$ cat config.mk
export PLATFORM = ihp-sg13g2
export DESIGN_NAME = aes256_m_axis_adapter_flat
export DESIGN_NICKNAME = d
export VERILOG_FILES = /design/src/rtl/aes256_m_axis_adapter_if.sv /design/src/rtl/aes256_m_axis_adapter.sv /design/src/flat_wrapper.sv
export SDC_FILE = /design/constraint.sdc
export NUM_CORES = 1
export LEC_CHECK = 0
export ABC_AREA = 1
export BUFFER_PORTS_ARGS = -buffer_cell sg13g2_buf_4
export CAP_MARGIN = 10
export CORE_MARGIN = 30
export CORE_UTILIZATION = 30
export DETAILED_ROUTE_END_ITERATION = 6
export PLACE_DENSITY = 0.55
export SLEW_MARGIN = 10
export SYNTH_ARGS = -nofsm -noshare
export SYNTH_HDL_FRONTEND = slang
export SYNTH_SLANG_ARGS = --single-unit
$ cat constraint.sdc
create_clock -name clk -period 1.8 [get_ports clk]
set_input_delay 0.27 -clock clk [delete_from_list [all_inputs] [get_ports clk]]
set_output_delay 0.27 -clock clk [all_outputs]
set_load 0.05 [all_outputs]
$ cat src/rtl/aes256_m_axis_adapter_if.sv
// aes256_m_axis_adapter_if: AXI4-Stream bundle between the adapter and downstream logic.
interface aes256_m_axis_adapter_if #(parameter int DATA_W = 128);
   logic              tvalid;
   logic              tready;
   logic              tlast;
   logic [DATA_W-1:0] tdata;
   modport master (output tvalid, output tlast, output tdata, input tready);
   modport slave (input tvalid, input tlast, input tdata, output tready);
endinterface

$ cat src/rtl/aes256_m_axis_adapter.sv
// aes256_m_axis_adapter: buffers valid-only core results in a FWFT FIFO and re-presents them as AXI4-Stream with credit flow control.
// Optional sticky overflow flag and assertion: AES_OUT_OVERFLOW_CHK_EN.
module aes256_m_axis_adapter #(
   parameter int DEPTH      = 8,
   parameter int DATA_W     = 128,
   parameter int INFLIGHT_W = 5
) (
   input  logic                    clk,
   input  logic                    rst_n,
   input  logic                    pi_issue,
   input  logic                    pi_data_valid,
   input  logic                    pi_data_tlast,
   input  logic [DATA_W-1:0]       pi_data,
   output logic                    po_issue_allow,
   aes256_m_axis_adapter_if.master m_axis,
   output logic [INFLIGHT_W-1:0]   po_fill_level,
   output logic                    po_overflow
);
   localparam int PW = $clog2(DEPTH);
   logic [DATA_W:0]         mem [DEPTH];
   logic [PW-1:0]           wp, rp;
   logic [INFLIGHT_W-1:0]   occ, infl;
   logic                    full, rd, wr;
   assign full  = occ == INFLIGHT_W'(DEPTH);
   assign rd    = m_axis.tvalid & m_axis.tready;
   assign wr    = pi_data_valid & (~full | rd);
   assign m_axis.tvalid = occ != '0;
   assign m_axis.tdata  = m_axis.tvalid ? mem[rp][DATA_W-1:0] : '0;
   assign m_axis.tlast  = m_axis.tvalid & mem[rp][DATA_W];
   assign po_fill_level = occ;
   // Credit uses registered counters only, so no input reaches it combinationally.
   assign po_issue_allow = ({1'b0, occ} + {1'b0, infl}) < (INFLIGHT_W + 1)'(DEPTH);
   always_ff @(posedge clk)
      if (wr) mem[wp] <= {pi_data_tlast, pi_data};
   always_ff @(posedge clk or negedge rst_n)
      if (!rst_n) begin
         wp   <= '0;
         rp   <= '0;
         occ  <= '0;
         infl <= '0;
      end else begin
         if (wr) wp <= wp + PW'(1);
         if (rd) rp <= rp + PW'(1);
         if (wr && !rd) occ <= occ + INFLIGHT_W'(1);
         else if (rd && !wr) occ <= occ - INFLIGHT_W'(1);
         if (pi_issue && !pi_data_valid) infl <= infl + INFLIGHT_W'(1);
         else if (pi_data_valid && !pi_issue && infl != '0) infl <= infl - INFLIGHT_W'(1);
      end
`ifdef AES_OUT_OVERFLOW_CHK_EN
   logic err, ovf;
   assign err = (pi_data_valid & full & ~rd) | (pi_data_valid & ~pi_issue & (infl == '0));
   always_ff @(posedge clk or negedge rst_n)
      if (!rst_n) ovf <= 1'b0;
      else ovf <= ovf | err;
   assign po_overflow = ovf;
   a_no_overflow: assert property (@(posedge clk) disable iff (!rst_n) !err);
`else
   assign po_overflow = 1'b0;
`endif
endmodule

$ cat src/flat_wrapper.sv
// flat-port wrapper written by rule: the top's interface ports become plain ports
module aes256_m_axis_adapter_flat 
#(
   parameter int DEPTH      = 8,
   parameter int DATA_W     = 128,
   parameter int INFLIGHT_W = 5
)
  (clk, rst_n, pi_issue, pi_data_valid, pi_data_tlast, pi_data, po_issue_allow, po_fill_level, po_overflow, m_axis_tvalid, m_axis_tlast, m_axis_tdata, m_axis_tready);
  aes256_m_axis_adapter_if #(.DATA_W(DATA_W)) m_axis_i ();
  input  logic clk;
  input  logic rst_n;
  input  logic pi_issue;
  input  logic pi_data_valid;
  input  logic pi_data_tlast;
  input  logic [DATA_W-1:0] pi_data;
  output logic po_issue_allow;
  output logic [INFLIGHT_W-1:0] po_fill_level;
  output logic po_overflow;
  output wire logic [$bits(m_axis_i.tvalid)-1:0] m_axis_tvalid;
  output wire logic [$bits(m_axis_i.tlast)-1:0] m_axis_tlast;
  output wire logic [$bits(m_axis_i.tdata)-1:0] m_axis_tdata;
  input wire logic [$bits(m_axis_i.tready)-1:0] m_axis_tready;
  assign m_axis_tvalid = m_axis_i.tvalid;
  assign m_axis_tlast = m_axis_i.tlast;
  assign m_axis_tdata = m_axis_i.tdata;
  assign m_axis_i.tready = m_axis_tready;
  aes256_m_axis_adapter #(.DEPTH(DEPTH), .DATA_W(DATA_W), .INFLIGHT_W(INFLIGHT_W)) u_core (.clk(clk), .rst_n(rst_n), .pi_issue(pi_issue), .pi_data_valid(pi_data_valid), .pi_data_tlast(pi_data_tlast), .pi_data(pi_data), .po_issue_allow(po_issue_allow), .m_axis(m_axis_i), .po_fill_level(po_fill_level), .po_overflow(po_overflow));
endmodule
$ cat ihp-sg13g2_excerpts/config.mk
# From ihp-sg13g2/config.mk (excerpt)
# The design's config.mk overrides what is set with ?=.
export DONT_USE_CELLS += \
sg13g2_lgcp_1 \
sg13g2_sighold \
sg13g2_slgcp_1 \
sg13g2_dfrbp_2
export MIN_ROUTING_LAYER    ?= Metal2
export MAX_ROUTING_LAYER    ?= Metal5
$ cat ihp-sg13g2_excerpts/tech.lef
# From ihp-sg13g2/lef/sg13g2_tech.lef (excerpt)
LAYER Metal2
  TYPE ROUTING ;
  DIRECTION VERTICAL ;
  PITCH 0.48 ;
  WIDTH 0.20 ;
END Metal2
LAYER Metal3
  TYPE ROUTING ;
  DIRECTION HORIZONTAL ;
  PITCH 0.42 ;
  WIDTH 0.20 ;
END Metal3
LAYER Metal4
  TYPE ROUTING ;
  DIRECTION VERTICAL ;
  PITCH 0.48 ;
  WIDTH 0.20 ;
END Metal4
LAYER Metal5
  TYPE ROUTING ;
  DIRECTION HORIZONTAL ;
  PITCH 0.42 ;
  WIDTH 0.20 ;
END Metal5
# From ihp-sg13g2/lef/sg13g2_stdcell.lef (excerpt)
SITE CoreSite
  CLASS CORE ;
  SIZE 0.48 BY 3.78 ;
END CoreSite
$ cat ihp-sg13g2_excerpts/setRC.tcl
# From ihp-sg13g2/setRC.tcl (excerpt)
# Resistance in kohm and capacitance in pF, per um of wire. Final timing uses extracted values instead.
set_layer_rc -layer Metal2 -resistance 2.53519E-03 -capacitance 1.69121E-04
set_layer_rc -layer Metal3 -resistance 1.54329E-03 -capacitance 1.82832E-04
set_layer_rc -layer Metal4 -resistance 6.31424E-04 -capacitance 1.66454E-04
set_layer_rc -layer Metal5 -resistance 6.84051E-04 -capacitance 8.57431E-05
set_wire_rc -signal -resistance 2.07259E-03 -capacitance 1.73072E-04
set_wire_rc -clock -resistance 2.48603E-03 -capacitance 1.44812E-04
$ cat ihp-sg13g2_excerpts/cells.lib
/* An excerpt, not the whole library; the values are those that the flow read. It holds, for a
   selection of cell families, the type with the most instances after synthesis of the first run.
   Some cells of the worst setup path after layout of the first run are included. Some of that
   path's arcs have their delay table, in full. Other cells, attributes and tables are omitted. */
/* ihp-sg13g2/lib/sg13g2_stdcell_typ_1p20V_25C.lib */
library (sg13g2_stdcell_typ_1p20V_25C) {
  delay_model : table_lookup;
  capacitive_load_unit (1,pf);
  leakage_power_unit : "1pW";
  time_unit : "1ns";
  voltage_unit : "1V";
  nom_temperature : 25;
  nom_voltage : 1.2;
  operating_conditions (sg13g2_stdcell_typ_1p20V_25C) {
    process : 1;
    temperature : 25;
    voltage : 1.2;
  }
  lu_table_template (TIMING_DELAY_7x7ds1) {
    variable_1 : input_net_transition;
    variable_2 : total_output_net_capacitance;
  }
  cell (sg13g2_buf_4) {
    area : 14.5152;
    pin (X) {
      direction : "output";
      function : "A";
      max_capacitance : 1.2;
      timing () {
        related_pin : "A";
        timing_sense : positive_unate;
        timing_type : combinational;
        cell_fall (TIMING_DELAY_7x7ds1) {
          index_1 ("0.0186, 0.0966, 0.174, 0.3294, 0.6408, 1.263, 2.5074");
          index_2 ("0.001, 0.0936, 0.156, 0.2592, 0.432, 0.72, 1.2");
          values ( \
            "0.0624446, 0.126646, 0.162059, 0.219971, 0.3164, 0.47678, 0.744084", \
            "0.0998451, 0.165055, 0.200625, 0.258456, 0.354944, 0.515315, 0.782426", \
            "0.124525, 0.191821, 0.227359, 0.285247, 0.381483, 0.541902, 0.809068", \
            "0.159644, 0.231784, 0.267445, 0.325087, 0.421314, 0.581694, 0.848629", \
            "0.206049, 0.287523, 0.324136, 0.381138, 0.476863, 0.636349, 0.903047", \
            "0.260422, 0.356317, 0.393672, 0.451581, 0.546171, 0.704788, 0.970741", \
            "0.316414, 0.433542, 0.476436, 0.536923, 0.632485, 0.792146, 1.05667" \
          );
        }
      }
    }
    pin (A) {
      direction : "input";
      capacitance : 0.00370215;
      rise_capacitance : 0.0038592;
      fall_capacitance : 0.00354511;
    }
  }
  cell (sg13g2_dfrbpq_1) {
    area : 48.9888;
    cell_leakage_power : 510.516;
    pin (Q) {
      direction : "output";
      function : "IQ";
      max_capacitance : 0.3;
    }
    pin (CLK) {
      direction : "input";
      capacitance : 0.00276968;
      rise_capacitance : 0.00296935;
      fall_capacitance : 0.00253673;
    }
    pin (D) {
      direction : "input";
      capacitance : 0.00141962;
      rise_capacitance : 0.00140953;
      fall_capacitance : 0.00142972;
    }
    pin (RESET_B) {
      direction : "input";
      capacitance : 0.00508666;
      rise_capacitance : 0.00509659;
      fall_capacitance : 0.00507838;
    }
    ff (IQ,IQN) {
      clear : "RESET_B'";
      clocked_on : "CLK";
      next_state : "D";
    }
  }
  cell (sg13g2_nand2_1) {
    area : 7.2576;
    cell_leakage_power : 81.2456;
    pin (Y) {
      direction : "output";
      function : "!(A*B)";
      max_capacitance : 0.3;
    }
    pin (A) {
      direction : "input";
      capacitance : 0.00288593;
      rise_capacitance : 0.00292764;
      fall_capacitance : 0.00284422;
    }
    pin (B) {
      direction : "input";
      capacitance : 0.00297812;
      rise_capacitance : 0.00309603;
      fall_capacitance : 0.0028602;
    }
  }
  cell (sg13g2_nand3_1) {
    area : 9.072;
    pin (Y) {
      direction : "output";
      function : "!(A*B*C)";
      max_capacitance : 0.3;
      timing () {
        related_pin : "C";
        timing_sense : negative_unate;
        timing_type : combinational;
        cell_fall (TIMING_DELAY_7x7ds1) {
          index_1 ("0.0186, 0.0966, 0.174, 0.3294, 0.6408, 1.263, 2.5074");
          index_2 ("0.001, 0.0234, 0.039, 0.0648, 0.108, 0.18, 0.3");
          values ( \
            "0.0571511, 0.192513, 0.285443, 0.439264, 0.696317, 1.12471, 1.839", \
            "0.0828929, 0.223763, 0.317191, 0.471129, 0.728545, 1.15743, 1.87152", \
            "0.099889, 0.250183, 0.344842, 0.499122, 0.756678, 1.18554, 1.8998", \
            "0.123249, 0.295429, 0.395541, 0.55316, 0.811579, 1.24064, 1.95658", \
            "0.153729, 0.37037, 0.482429, 0.65214, 0.919915, 1.35218, 2.06685", \
            "0.191117, 0.4857, 0.621321, 0.817591, 1.11162, 1.56554, 2.29138", \
            "0.248953, 0.650458, 0.832689, 1.07665, 1.42319, 1.93123, 2.70611" \
          );
        }
      }
    }
    pin (A) {
      direction : "input";
      capacitance : 0.00287977;
      rise_capacitance : 0.00291574;
      fall_capacitance : 0.0028438;
    }
    pin (B) {
      direction : "input";
      capacitance : 0.00300949;
      rise_capacitance : 0.00311491;
      fall_capacitance : 0.00290407;
    }
    pin (C) {
      direction : "input";
      capacitance : 0.00297917;
      rise_capacitance : 0.00310025;
      fall_capacitance : 0.00285809;
    }
  }
  cell (sg13g2_o21ai_1) {
    area : 9.072;
    cell_leakage_power : 126.64;
    pin (Y) {
      direction : "output";
      function : "!((A1+A2)*B1)";
      max_capacitance : 0.3;
    }
    pin (A1) {
      direction : "input";
      capacitance : 0.00337155;
      rise_capacitance : 0.00346418;
      fall_capacitance : 0.00327892;
    }
    pin (A2) {
      direction : "input";
      capacitance : 0.0033406;
      rise_capacitance : 0.00352754;
      fall_capacitance : 0.00315366;
    }
    pin (B1) {
      direction : "input";
      capacitance : 0.00320963;
      rise_capacitance : 0.00329962;
      fall_capacitance : 0.00311964;
    }
  }
}
==> Word level (Yosys, flattened, before mapping) <==
Memories as Yosys holds them, arrays and structs flattened.
Index checks and enable logic that the tools add are counted.
Widths: inputs -> output; s select.
{ "totals": {"ff_bits": 16, "elab_cells": 39, "n_memories": 1, "output_inout_bits": 137, "in_bits": 134, "ramBits": 1032} }
{ "classes": {"n_mux": 7, "n_addsub": 7, "n_bitwise": 5, "magnitude_cmp": 1, "reduce_logical": 13, "eq_ne": 1} }
{ "memory_table": {"columns": ["name", "words", "width", "read_ports", "rd_clocked_by_memory_dff", "write_ports", "line_no", "source"], "rows": [
  ["u_core.mem", 8, 129, 1, 0, 1, "aes256_m_axis_adapter.sv:20", "logic [DATA_W:0] mem [DEPTH];"]
]} }
{ "ops": {"columns": ["op", "n"], "rows": [
  ["$mux 128", 1],
  ["$mux 5", 4],
  ["$add 5x1->5 const B", 2],
  ["$reduce_bool 5->1", 2],
  ["$sub 5x1->5 const B", 2],
  ["$add 3x1->3 const B", 2],
  ["$add 5x5->6", 1],
  ["$lt 6x4->1 const B", 1],
  ["$eq 5x4->1 const B", 1],
  ["$logic_and 1x1->1", 5],
  ["$logic_not 1->1", 4],
  ["$reduce_bool 2->1", 2],
  ["$and 1x1->1", 3],
  ["$mux 1", 2],
  ["$not 1->1", 1],
  ["$or 1x1->1", 1]
]} }

==> Longest topological paths before layout <==
Gate-level depths: netlist of the first run.
{ "depth": {"ltp_word": 8, "ltp_mapped": 14, "mapped_depth_nobuf": 12} }

==> Least setup slack after synthesis of the first run <==
OpenSTA, ideal clock, no wires.
{ "synth_timing": {"path_kind": "register to output", "from": "register u_core.occ[2], in the netlist u_core.po_fill_level[2]", "to": "output port m_axis_tdata[106]", "path_stages_with_launch": 9, "n_path_buf": 5, "setup_slack_ns": 0.110, "t_arrival_ns": 1.420, "cell_sequence": "dfrbpq_1 -> buf_4 -> nor2_2 -> nand3_1 -> buf_4 -> buf_2 -> buf_2 -> buf_1 -> and3_1"} }
{ "synth_via": {"elab_chain_cells": 2} }
{ "synth_lines": {"columns": ["element", "line_no", "source"], "rows": [
  ["start: declaration", "aes256_m_axis_adapter.sv:22", "logic [INFLIGHT_W-1:0] occ, infl;"],
  ["start signal: assignment", "aes256_m_axis_adapter.sv:44", "if (wr && !rd) occ <= occ + INFLIGHT_W'(1);"],
  ["start signal: assignment", "aes256_m_axis_adapter.sv:45", "else if (rd && !wr) occ <= occ - INFLIGHT_W'(1);"],
  ["$reduce_bool 5->1", "aes256_m_axis_adapter.sv:27", "assign m_axis.tvalid = occ != '0;"],
  ["via m_axis_tvalid", "flat_wrapper.sv:19", "output wire logic [$bits(m_axis_i.tvalid)-1:0] m_axis_tvalid;"],
  ["$mux 128", "aes256_m_axis_adapter.sv:28", "assign m_axis.tdata = m_axis.tvalid ? mem[rp][DATA_W-1:0] : '0;"],
  ["end: declaration", "flat_wrapper.sv:21", "output wire logic [$bits(m_axis_i.tdata)-1:0] m_axis_tdata;"]
]} }
The timed path passes the listed nets, and every way through them passes these cells.

==> Worst setup path after layout of the first run <==
{ "layout_timing": {"from": "register u_core.rp[0]", "to": "output port m_axis_tdata[57]"} }
{ "layout_via": {"elab_chain_cells": 2} }
{ "layout_lines": {"columns": ["element", "line_no", "source"], "rows": [
  ["start: declaration", "aes256_m_axis_adapter.sv:21", "logic [PW-1:0] wp, rp;"],
  ["start signal: assignment", "aes256_m_axis_adapter.sv:43", "if (rd) rp <= rp + PW'(1);"],
  ["$mem_v2 8x129", null, null],
  ["$mux 128", "aes256_m_axis_adapter.sv:28", null]
]} }
No other way between the ends.

==> The excerpt's cells in the synthesized netlist of the first run <==
{ "synth_cells_by_type": {"columns": ["cell", "n", "area_um2"], "rows": [
  ["nand2_1", 1118, 8114.0],
  ["dfrbpq_1", 1048, 51340.3],
  ["o21ai_1", 1042, 9453.0],
  ["nand3_1", 522, 4735.6],
  ["buf_4", 92, 1335.4],
  ["types not in the excerpt (23)", 1474, 15393.3],
  ["all cells", 5296, 90371.5]
]} }

==> Cell delays on the worst setup path of the routed design of the first run <==
With extracted wires. A load is pins plus wire; the timer also models wire resistance, so a delay can differ from the table's value at that load.
{ "layout_path_start": {"path_kind": "register to output", "launch_clock_arrival_ns": 0.4127} }
{ "layout_arcs": {"columns": ["cell", "pins", "edges", "input_wire_delay_ns", "input_transition_ns", "fanout", "load_cap_pF", "cell_delay_ns"], "rows": [
  ["dfrbpq_2", "CLK->Q", "rise->rise", 0.0000, 0.0240, 6, 0.0540, 0.2513],
  ["buf_4", "A->X", "rise->rise", 0.0013, 0.1166, 1, 0.0107, 0.1282],
  ["buf_8", "A->X", "rise->rise", 0.0001, 0.0323, 4, 0.0452, 0.0787],
  ["buf_4", "A->X", "rise->rise", 0.0029, 0.0353, 7, 0.0532, 0.1214],
  ["buf_2", "A->X", "rise->rise", 0.0025, 0.0679, 3, 0.0190, 0.1074],
  ["buf_8", "A->X", "rise->rise", 0.0003, 0.0500, 8, 0.0435, 0.0872],
  ["nand2b_1", "B->Y", "rise->fall", 0.0016, 0.0350, 1, 0.0045, 0.0578],
  ["nand3_1", "B->Y", "fall->rise", 0.0000, 0.0407, 1, 0.0052, 0.0500],
  ["nand3_1", "C->Y", "rise->fall", 0.0000, 0.0506, 1, 0.0049, 0.0919],
  ["and3_1", "A->X", "fall->fall", 0.0001, 0.0767, 1, 0.0064, 0.1003],
  ["buf_4", "A->X", "fall->fall", 0.0001, 0.0325, 1, 0.0541, 0.1053]
]} }
{ "layout_capture": {"t_arrival_ns": 1.6026, "required_ns": 1.5300, "setup_slack_ns": -0.0726} }

==> metrics.csv, run 1 <==
stage,metric,value,unit
sta,Max Slew Vio Count,0,
worst_setup_path,R2R Path Start,u_core.po_fill_level[4],
finish,share of cells above drive strength 1,14.5,%
sta,Final Skew,44.8,ps
placed_design,IO buf count,269,
placed_design,gpl congestion,0.499,
logic_synthesis,Post-Syn Instances,5296,
detailed_routing,DR top layer,Metal5,
worst_setup_path,CP startpoint,u_core.rp[0],
detailed_routing,DR iter-0 viols,1743,
clocking,Worst-Skew Late Latency,460,ps
floorplanning,Core Region,0.300,mm^2
pwr,worst vdd ir,26.0,mV
detailed_routing,final WL,208000,um
sta,final period utilization,104,%
global_route,Total GRT Usage,7.06,%
sta,total negative setup slack,-2560,ps
worst_setup_path,Register-to-Register Setup Slack,190,ps
finish,Finished Layout Cells,7277,
global_route,initial antenna violation count,1,
global_route,largest net degree at the start of global routing,17,
logic_synthesis,top-count cell post-synth,nand2_1,
floorplanning,Tap Count,0,
sta,fmax,534,MHz
placed_design,placed cell count,6927,
detailed_routing,drc violations,0,
worst_setup_path,R2R Path End,u_core.mem[7][10],
global_route,vias in the first global route,42137,
worst_setup_path,crit path DAT,1600,ps
sta,RSZ-0062 raised after global routing,yes,
worst_setup_path,Reg2Reg Depth,13,
hold_path,hold wc startpoint,pi_data[39],
worst_setup_path,Worst EP required,1530,ps
global_route,global-route wire length before repair,308000,um
sta,Final WS setup,-72.6,ps
clocking,CTS tree,done,
worst_setup_path,CP startpoint kind,register,
placed_design,HPWL Detailed,156000,um
clocking,CTS max path bufs,4,
finish,final instance area,0.119,mm^2
pwr,leakage,12200,nW
global_route,global route overflow,0,
finish,Layout area overhead,32.1,%
hold_path,Worst Hold Depth,3,
worst_setup_path,Crit Path Class,reg -> out,
hold_path,worst-case hold path end point,u_core.mem[1][39],
finish,Final nets,7406,
clocking,Worst-path clk slew,20,ps
floorplanning,chip height,609,um
sta,Setup-failing EPs final,93,
floorplanning,Die Wd,609,um
clocking,H-tree lvl count,5,
floorplanning,Initial Util,30.1,%
detailed_routing,antenna-violating nets left,0,
sta,"Hold Violations, Final",0,
logic_synthesis,synth cell count leaders,"nand2_1 (1118), dfrbpq_1 (1048), o21ai_1 (1042)",
logic_synthesis,Yosys cell types,28,
finish,ANT cells,0,
detailed_routing,Metal3 wire length,94200,um
logic_synthesis,YS warnings,1,
clocking,clock root buffer,buf_16,
floorplanning,number of top-level pins,271,
detailed_routing,DR WL Metal4,2960,um
pwr,P per Cell Area,972,mW/mm^2
sta,worst-margin pin slew,385,ps
logic_synthesis,Synth Cell Area,0.0904,mm^2
detailed_routing,Via density,5.61,
outcome,violated checks,"fanout limit, setup timing",
logic_synthesis,share of the synthesized area in the top cell type,56.8,%
logic_synthesis,Yosys top cell by area,dfrbpq_1,
floorplanning,Rows,145,
sta,Slew HR,84.7,%
clocking,clock sinks,1048,
logic_synthesis,Synth area leaders,"dfrbpq_1 (57%), o21ai_1 (10%), nand2_1 (9.0%)",
worst_setup_path,Crit. End Element,output pin,
sta,Final Critical Period,1870,ps
floorplanning,total die area,0.371,mm^2
detailed_routing,drt wl/cell,28.6,um
run,Max-Cap Viols,0,
detailed_routing,routed vias,40802,
logic_synthesis,top_reg_cell synth,dfrbpq_1,
outcome,status,"complete, but fails checks",
logic_synthesis,syn_area_per_cell,17.1,um^2
worst_setup_path,worst-path fanout max,8,
hold_path,Hold Crit Class,in -> reg,
clocking,CTS Buf Count,181,
logic_synthesis,Synth Register Bits,1048,
detailed_routing,drt first pass iters,4,
detailed_routing,wl on Metal2,111000,um
sta,pins over their fanout limit,1,
logic_synthesis,register area share after synthesis,56.8,%
placed_design,Post-DP Area,0.103,mm^2
[worst max path at each step]
stage | endpoint | slack (ps) | cells past startpoint
after floorplan | m_axis_tdata[106] | 110 | 8
after global placement | m_axis_tdata[48] | -60 | 9
after detailed placement | m_axis_tdata[48] | -40 | 9
after CTS | m_axis_tdata[118] | -300 | 9
after global routing | m_axis_tdata[97] | -380 | 10
final | m_axis_tdata[57] | -70 | 10
[cell usage in the layout (no fill, tap or decap), types with 238 or more instances in the layout]
cell type / synthesis / routed
buf_4: 92 / 277
dfrbpq_1: 1048 / 1041
nand3_1: 522 / 522
buf_8: 105 / 238
nand2_1: 1118 / 1112
buf_16: 8 / 272
o21ai_1: 1042 / 1042
nand2b_1: 517 / 517
tiehi: 1 / 1032
buf_1: 89 / 359
[cell families (layout without fill, tap and decap cells)]
family / count (synthesis) / count (layout) / share of synthesized area, %
other: 2 / 1033 / 0.0161
AO/OA/AOI/OAI: 1312 / 1312 / 13.6
XOR/XNOR: 15 / 15 / 0.241
AND/OR/NAND/NOR: 2320 / 2320 / 21.6
flip-flops: 1048 / 1048 / 56.8
buffers and inverters: 599 / 1549 / 7.79
[power breakdown]
part	total [mW]	switching (mW)	internal [mW]
clock	22.6	7.56	15.0
combinational	44.2	22.6	21.6
sequential	49.2	3.37	45.9
total	116	33.5	82.5
[area by class of cell]
| class | count | area [um^2] |
|---|---|---|
| Clock inverter | 2 | 12.7 |
| Tie cell | 1033 | 7500 |
| Fill cell | 18428 | 181000 |
| Timing Repair Buffer | 1208 | 19100 |
| Sequential cell | 1048 | 51400 |
| Inverter | 153 | 864 |
| Multi-Input combinational cell | 3647 | 32100 |
| Clock buffer | 186 | 8440 |
[flip-flops by register name (all words and copies together), names as in the netlist]
register	flops
u_core.po_fill_level	5
u_core.wp	3
u_core.rp	3
u_core.infl	5
u_core.mem	1032
[worst max-delay path, cell delays in order, from the launching register on]
cell,delay [ps]
dfrbpq_2,250
buf_4,130
buf_8,80
buf_4,120
buf_2,110
buf_8,90
nand2b_1,60
nand3_1,50
nand3_1,90
and3_1,100
buf_4,110
[layer usage]
| metal | vias up | global-route usage, % |
|---|---|---|
| Metal5 | - | 0 |
| Metal4 | 2 | 0.0111 |
| Metal3 | 449 | 11.9 |
| Metal2 | 18745 | 16.7 |
| Metal1 | 21606 | - |
[stage by stage]
stage	hold WS, ps	utilization [%]	total power, mW	setup slack (ps)
after floorplan	260	-	71.9	110
after global placement	273	34.4	84.7	-62.8
after detailed placement	278	34.4	85.3	-44.1
after CTS	0.0603	39.0	116	-301
after global routing	1.03	39.7	122	-385
final	176	39.7	116	-72.6
[what timing repair did]
item / CTS / global route
endpoints found under the hold margin: 213 / 461
hold buffers: 36 / 67
setup buffers: 46 / 24
gates resized for setup: 622 / 93
pin swaps: 131 / 101
endpoints found under the setup margin: 131 / 135
gates cloned: 0 / 0
(Power assumes the default switching activity.)
==> inputs of run 2 (changes only) <==
- CORE_ASPECT_RATIO: not set -> 0.75
- CORE_MARGIN: 30 -> not set
==> metrics.csv, run 2 (synthesis gave the netlist of run 1 again) <==
stage,metric,value,unit,change
worst_setup_path,crit path DAT,1660,ps,was 1600 ps
worst_setup_path,end point of the critical path,m_axis_tdata[100],,was m_axis_tdata[57]
pwr,P per Cell Area,981,mW/mm^2,was 972 mW/mm^2
placed_design,gpl congestion,0.487,,was 0.499
floorplanning,number of top-level pins,271,,unchanged
worst_setup_path,CP startpoint,u_core.rp[0],,unchanged
global_route,Metal4 usage in global routing,0.0144,%,was 0.0111%
finish,Final nets,7294,,was 7406
detailed_routing,wl on Metal2,105000,um,was 111000 um
worst_setup_path,CP startpoint kind,register,,unchanged
global_route,Metal3 usage,13.9,%,was 11.9%
outcome,violated checks,"fanout limit, setup timing",,unchanged
outcome,status,"complete, but fails checks",,unchanged
detailed_routing,Metal3 wire length,100000,um,was 94200 um
sta,final hold slack,161,ps,was 176 ps
sta,Final Critical Period,1930,ps,was 1870 ps
pwr,P_sw,33.5,mW,about the same
worst_setup_path,Register-to-Register Setup Slack,90,ps,was 190 ps
clocking,CTS tree,done,,unchanged
clocking,CTS Buf Count,180,,was 181
worst_setup_path,Crit. End Element,output pin,,unchanged
worst_setup_path,worst-path fanout max,8,,unchanged
detailed_routing,DR iter-0 viols,1524,,was 1743
global_route,Total GRT Usage,7.66,%,was 7.06%
placed_design,pre-CTS setup slack,-116,ps,was -44.1 ps
hold_path,Hold Crit Class,in -> reg,,unchanged
finish,Layout area overhead,30.2,%,was 32.1%
clocking,H-tree lvl count,5,,unchanged
pwr,Switching Fraction,29.0,%,was 28.9%
finish,Largest register FFs,1032,,unchanged
finish,Top reg by flops,u_core.mem,,unchanged
finish,"commonest non-fill, non-tap cell in the layout",nand2_1,,unchanged
floorplanning,Rows,125,,was 145
clocking,Worst-Skew Late Latency,430,ps,was 460 ps
global_route,global route overflow,0,,unchanged
detailed_routing,final WL,207000,um,was 208000 um
placed_design,HPWL Detailed,156000,um,about the same
sta,final period utilization,107,%,was 104%
floorplanning,Die Wd,669,um,was 609 um
pwr,Clock power frac,19.4,%,was 19.5%
global_route,global-route wire length before repair,308000,um,about the same
sta,Max Slew Vio Count,0,,unchanged
pwr,Internal Power,82.0,mW,was 82.5 mW
floorplanning,total die area,0.341,mm^2,was 0.371 mm^2
clocking,Worst-path clk slew,20,ps,about the same
worst_setup_path,Crit Path Class,reg -> out,,unchanged
worst_setup_path,Worst EP required,1530,ps,about the same
finish,ANT cells,0,,unchanged
pwr,Comb power frac,38.0,%,was 38.1%
detailed_routing,antenna-violating nets left,0,,unchanged
run,Max-Cap Viols,0,,unchanged
worst_setup_path,Reg2Reg Depth,14,,was 13
global_route,vias in the first global route,42119,,was 42137
finish,share of cells above drive strength 1,15.1,%,was 14.5%
floorplanning,Initial Util,30.2,%,was 30.1%
sta,Setup-failing EPs final,127,,was 93
worst_setup_path,R2R Path End,u_core.mem[4][32],,was u_core.mem[7][10]
clocking,CTS max path bufs,4,,unchanged
pwr,Reg power frac,42.7,%,was 42.4%
worst_setup_path,R2R Path Start,u_core.po_fill_level[4],,unchanged
detailed_routing,drc violations,0,,unchanged
detailed_routing,Via density,5.62,,was 5.61
global_route,largest net degree at the start of global routing,17,,unchanged
floorplanning,Core Region,0.299,mm^2,was 0.300 mm^2
sta,pins over their fanout limit,1,,unchanged
global_route,initial antenna violation count,0,,was 1
sta,Final WS setup,-128,ps,was -72.6 ps
sta,worst-margin pin slew,399,ps,was 385 ps
pwr,worst vdd ir,37.5,mV,was 26.0 mV
detailed_routing,drt wl/cell,29.0,um,was 28.6 um
sta,Slew HR,84.1,%,was 84.7%
floorplanning,chip height,510,um,was 609 um
detailed_routing,drt first pass iters,5,,was 4
global_route,GRT busiest layer,Metal2,,unchanged
finish,filler cell count,18491,,was 18428
sta,"Hold Violations, Final",0,,unchanged
pwr,leakage,12200,nW,about the same
detailed_routing,routed vias,40260,,was 40802
floorplanning,Tap Count,0,,unchanged
detailed_routing,DR WL Metal4,2730,um,was 2960 um
sta,fmax,519,MHz,was 534 MHz
clocking,clock sinks,1048,,unchanged
global_route,GR Util Metal2,16.9,%,was 16.7%
clocking,clock root buffer,buf_16,,unchanged
sta,Final Skew,15.0,ps,was 44.8 ps
placed_design,IO buf count,269,,unchanged
sta,RSZ-0062 raised after global routing,yes,,unchanged
finish,most frequent cells in the layout,"nand2_1 (1109), dfrbpq_1 (1043), o21ai_1 (1042)",,"was nand2_1 (1112), o21ai_1 (1042), dfrbpq_1 (1041)"
## run 2: power by group through the flow
stage,combinational (mW),sequential [mW],clock (mW)
after floorplan,23.7,48.3,0
after global placement,35.2,49.4,0
after detailed placement,35.5,49.5,0
after CTS,41.7,49.3,22.6
after global routing,47.7,50.0,23.5
final,43.8,49.3,22.3
## run 2: final cells by class
class	count	area, um^2	share of cell area, %
Inverter	153	862	0.732
Timing Repair Buffer	1097	17600	15.0
Tie cell	1033	7500	6.37
Multi-Input combinational cell	3647	32000	27.2
Clock buffer	183	8300	7.05
Sequential cell	1048	51300	43.6
## run 2: metal layers
layer | up-vias | part of all wire (%)
Metal1 | 21412 | -
Metal2 | 18407 | 50
Metal3 | 433 | 48
Metal4 | 8 | 1.3
Metal5 | - | 0.010
## run 2: metrics by stage
stage / utilization [%] / cell area [um^2] / TNS, ps / total power, mW / cells
6_report: 39.3 / 118000 / -6340 / 115 / 7161
4_1_cts: 38.4 / 115000 / -31130 / 114 / 7139
3_5_place_dp: 34.4 / 103000 / -1350 / 85.0 / 6918
3_3_place_gp: 34.3 / 103000 / -27.5 / 84.5 / 6910
5_1_grt: 39.3 / 118000 / -39840 / 121 / 7161
2_1_floorplan: - / 97900 / 0 / 71.9 / 6327
## run 2: how the worst min path moves through the flow
stage                               from                end  cells after the start
after floorplan           u_core.infl[4]     u_core.infl[4]                      1
after global placement    u_core.infl[4]     u_core.infl[4]                      1
after detailed placement  u_core.infl[4]     u_core.infl[4]                      1
after CTS                    pi_data[54]  u_core.mem[6][54]                      3
after global routing         pi_data[27]  u_core.mem[6][27]                      3
final                        pi_data[54]  u_core.mem[6][54]                      3
## run 2: critical path: stages (launching register included)
cell,delay [ps]
dfrbpq_2,280
nor2_2,90
buf_8,120
buf_16,90
buf_16,80
buf_16,70
a22oi_1,100
nand3_1,130
and3_2,160
buf_8,100
## run 2: what timing repair did
item / CTS / global route
gates resized for setup: 531 / 368
pin swaps: 85 / 147
hold endpoints to repair: 1 / 0
hold buffers: 1 / 0
endpoints found under the setup margin: 138 / 961
setup buffers: 38 / 30
==> inputs of run 3 (changes only) <==
- SETUP_SLACK_MARGIN: not set -> 0.1
==> metrics.csv, run 3 (synthesis gave the netlist of run 1 again) <==
stage,metric,value,unit,change
floorplanning,chip height,510,um,unchanged
sta,total negative setup slack,-6110,ps,was -6340 ps
worst_setup_path,Buffers & Inverters on Critical Path,6,,was 5
detailed_routing,routed vias,40595,,was 40260
floorplanning,Initial Util,30.2,%,unchanged
global_route,initial antenna violation count,1,,was 0
floorplanning,Tap Count,0,,unchanged
worst_setup_path,CP Cell Sequence,inv_4 -> buf_2 -> buf_8 -> buf_8 -> buf_2 -> nand2b_1 -> nand3_1 -> nand3_1 -> and3_1 -> buf_8,,was nor2_2 -> buf_8 -> buf_16 -> buf_16 -> buf_16 -> a22oi_1 -> nand3_1 -> and3_2 -> buf_8
detailed_routing,Via density,5.61,,was 5.62
worst_setup_path,critical path's most frequent cell,buf_8,,was buf_16
clocking,CTS Buf Count,180,,unchanged
floorplanning,Die Wd,669,um,unchanged
detailed_routing,wl on Metal2,107000,um,was 105000 um
clocking,CTS max path bufs,4,,unchanged
sta,final period utilization,107,%,about the same
placed_design,placed cell count,6918,,unchanged
finish,Largest register FFs,1032,,unchanged
finish,Top reg by flops,u_core.mem,,unchanged
outcome,violated checks,"fanout limit, setup timing",,unchanged
placed_design,IO buf count,269,,unchanged
pwr,P per Cell Area,962,mW/mm^2,was 981 mW/mm^2
clocking,Worst-Skew Late Latency,430,ps,about the same
floorplanning,Core Region,0.299,mm^2,unchanged
sta,RSZ-0062 raised after global routing,yes,,unchanged
finish,"commonest non-fill, non-tap cell in the layout",nand2_1,,unchanged
detailed_routing,Metal3 wire length,100000,um,about the same
clocking,CTS tree,done,,unchanged
sta,worst-margin pin slew,402,ps,was 399 ps
run,Max-Cap Viols,0,,unchanged
sta,Final Critical Period,1930,ps,about the same
placed_design,gpl congestion,0.487,,unchanged
finish,Layout area overhead,35.2,%,was 30.2%
detailed_routing,drt wl/cell,28.9,um,was 29.0 um
detailed_routing,DR iter-0 viols,1665,,was 1524
sta,Final Skew,15.6,ps,was 15.0 ps
finish,area of the multi-input gates,0.0322,mm^2,was 0.0320 mm^2
finish,Finished Layout Cells,7238,,was 7161
worst_setup_path,CP max stage delay,270,ps,was 280 ps
sta,pins over their fanout limit,1,,unchanged
sta,Final WS setup,-126,ps,was -128 ps
clocking,clock sinks,1048,,unchanged
pwr,Comb power frac,39.0,%,was 38.0%
sta,Slew HR,84.0,%,was 84.1%
pwr,worst vdd ir,32.1,mV,was 37.5 mV
pwr,leakage,12000,nW,was 12200 nW
pwr,Reg power frac,42.0,%,was 42.7%
worst_setup_path,crit path DAT,1660,ps,about the same
global_route,Total GRT Usage,7.66,%,about the same
pwr,Switching Fraction,28.9,%,was 29.0%
sta,Setup-failing EPs final,120,,was 127
finish,share of cells above drive strength 1,16.2,%,was 15.1%
worst_setup_path,CP startpoint kind,register,,unchanged
worst_setup_path,Crit. End Element,output pin,,unchanged
clocking,clock root buffer,buf_16,,unchanged
hold_path,Hold Crit Class,in -> reg,,unchanged
sta,"Hold Violations, Final",0,,unchanged
pwr,Internal Power,83.6,mW,was 82.0 mW
sta,fmax,519,MHz,about the same
outcome,status,"complete, but fails checks",,unchanged
pwr,P_sw,33.9,mW,was 33.5 mW
detailed_routing,drt first pass iters,4,,was 5
worst_setup_path,worst-path fanout max,6,,was 8
floorplanning,total die area,0.341,mm^2,unchanged
finish,Final nets,7371,,was 7294
finish,most frequent cells in the layout,"nand2_1 (1078), o21ai_1 (1042), dfrbpq_1 (1042)",,"was nand2_1 (1109), dfrbpq_1 (1043), o21ai_1 (1042)"
detailed_routing,final WL,209000,um,was 207000 um
pwr,Clock power frac,19.0,%,was 19.4%
global_route,global route overflow,0,,unchanged
clocking,Worst-path clk slew,20,ps,about the same
clocking,H-tree lvl count,5,,unchanged
global_route,global-route wire length before repair,308000,um,about the same
worst_setup_path,Crit-path slowest cell,dfrbpq_2,,unchanged
detailed_routing,antenna-violating nets left,0,,unchanged
detailed_routing,drc violations,0,,unchanged
floorplanning,Rows,125,,unchanged
worst_setup_path,"CP delay by family, top",buffers and inverters,,unchanged
worst_setup_path,Crit Path Class,reg -> out,,unchanged
pwr,total power,118,mW,was 115 mW
finish,FF/Latch Area,0.0514,mm^2,was 0.0513 mm^2
detailed_routing,DR WL Metal4,2480,um,was 2730 um
finish,ANT cells,0,,unchanged
worst_setup_path,Worst EP required,1530,ps,about the same
placed_design,HPWL Detailed,156000,um,unchanged
floorplanning,number of top-level pins,271,,unchanged
global_route,vias in the first global route,42129,,was 42119
placed_design,pre-CTS setup slack,-116,ps,unchanged
sta,Max Slew Vio Count,0,,unchanged
global_route,largest net degree at the start of global routing,17,,unchanged
finish,filler cell count,18126,,was 18491
-- run 3: cell types whose count changed in the layout (fill, tap and decap cells not counted), sizes merged --
cell,delta
buf,+77
-- run 3: final cells by class --
type,instances,area share [%]
Sequential cell,1048,42.0
Inverter,153,0.705
Tie cell,1033,6.14
Multi-Input combinational cell,3647,26.3
Clock buffer,183,6.79
Timing Repair Buffer,1174,18.0
-- run 3: path summary, 6_finish.rpt --
check                                         from                end  slack [ps]  cells past startpoint
setup / recovery                      u_core.rp[0]   m_axis_tdata[38]        -130                     10
hold / removal                         pi_data[54]  u_core.mem[5][54]         160                      3
setup reg to reg           u_core.po_fill_level[4]       u_core.wp[2]         -40                     23
hold reg to reg                     u_core.infl[4]     u_core.infl[4]         280                      1
max in group asynchronous                    rst_n       u_core.rp[0]        1410                      2
min in group asynchronous                    rst_n     u_core.infl[3]         290                      2
-- run 3: worst reg2reg max path, stage by stage, from the launching register on --
cell	delay [ps]
dfrbpq_2	180
nor2_2	70
buf_1	80
buf_2	70
buf_1	60
buf_1	70
buf_1	70
nand2_2	60
nor2b_2	70
nor2b_2	50
nand2_2	70
inv_4	60
buf_8	80
nand2_2	70
buf_1	90
buf_1	60
buf_1	70
buf_1	70
buf_1	70
buf_1	70
buf_1	60
buf_1	60
buf_1	60
nand2_1	50
-- run 3: layer usage --
metal	track usage [%]	part of all wire [%]
Metal2	16.9	51
Metal3	13.9	48
Metal4	0.0144	1.2
Metal5	0	0.0086
-- run 3: timing repair --
action	in CTS	in global routing
setup endpoints to repair	154	1068
hold buffers	1	0
setup buffers	40	96
resized for setup	571	633
hold endpoints to repair	1	0
pin swaps	88	122
-- run 3: power groups by stage --
stage               clock, mW  combinational (mW)  sequential, mW
floorplan                   0                23.7            48.3
global placement            0                35.2            49.4
detailed placement          0                35.5            49.5
CTS                      22.6                42.1            49.3
global route             23.5                49.7            50.1
finish                   22.4                45.8            49.3
-- run 3: stage by stage --
step	hold slack (ps)	area (um^2)	utilization (%)
finish	163	122000	40.8
global route	26.6	122000	40.8
global placement	270	103000	34.3
floorplan	260	97900	-
CTS	0.321	115000	38.6
detailed placement	277	103000	34.4
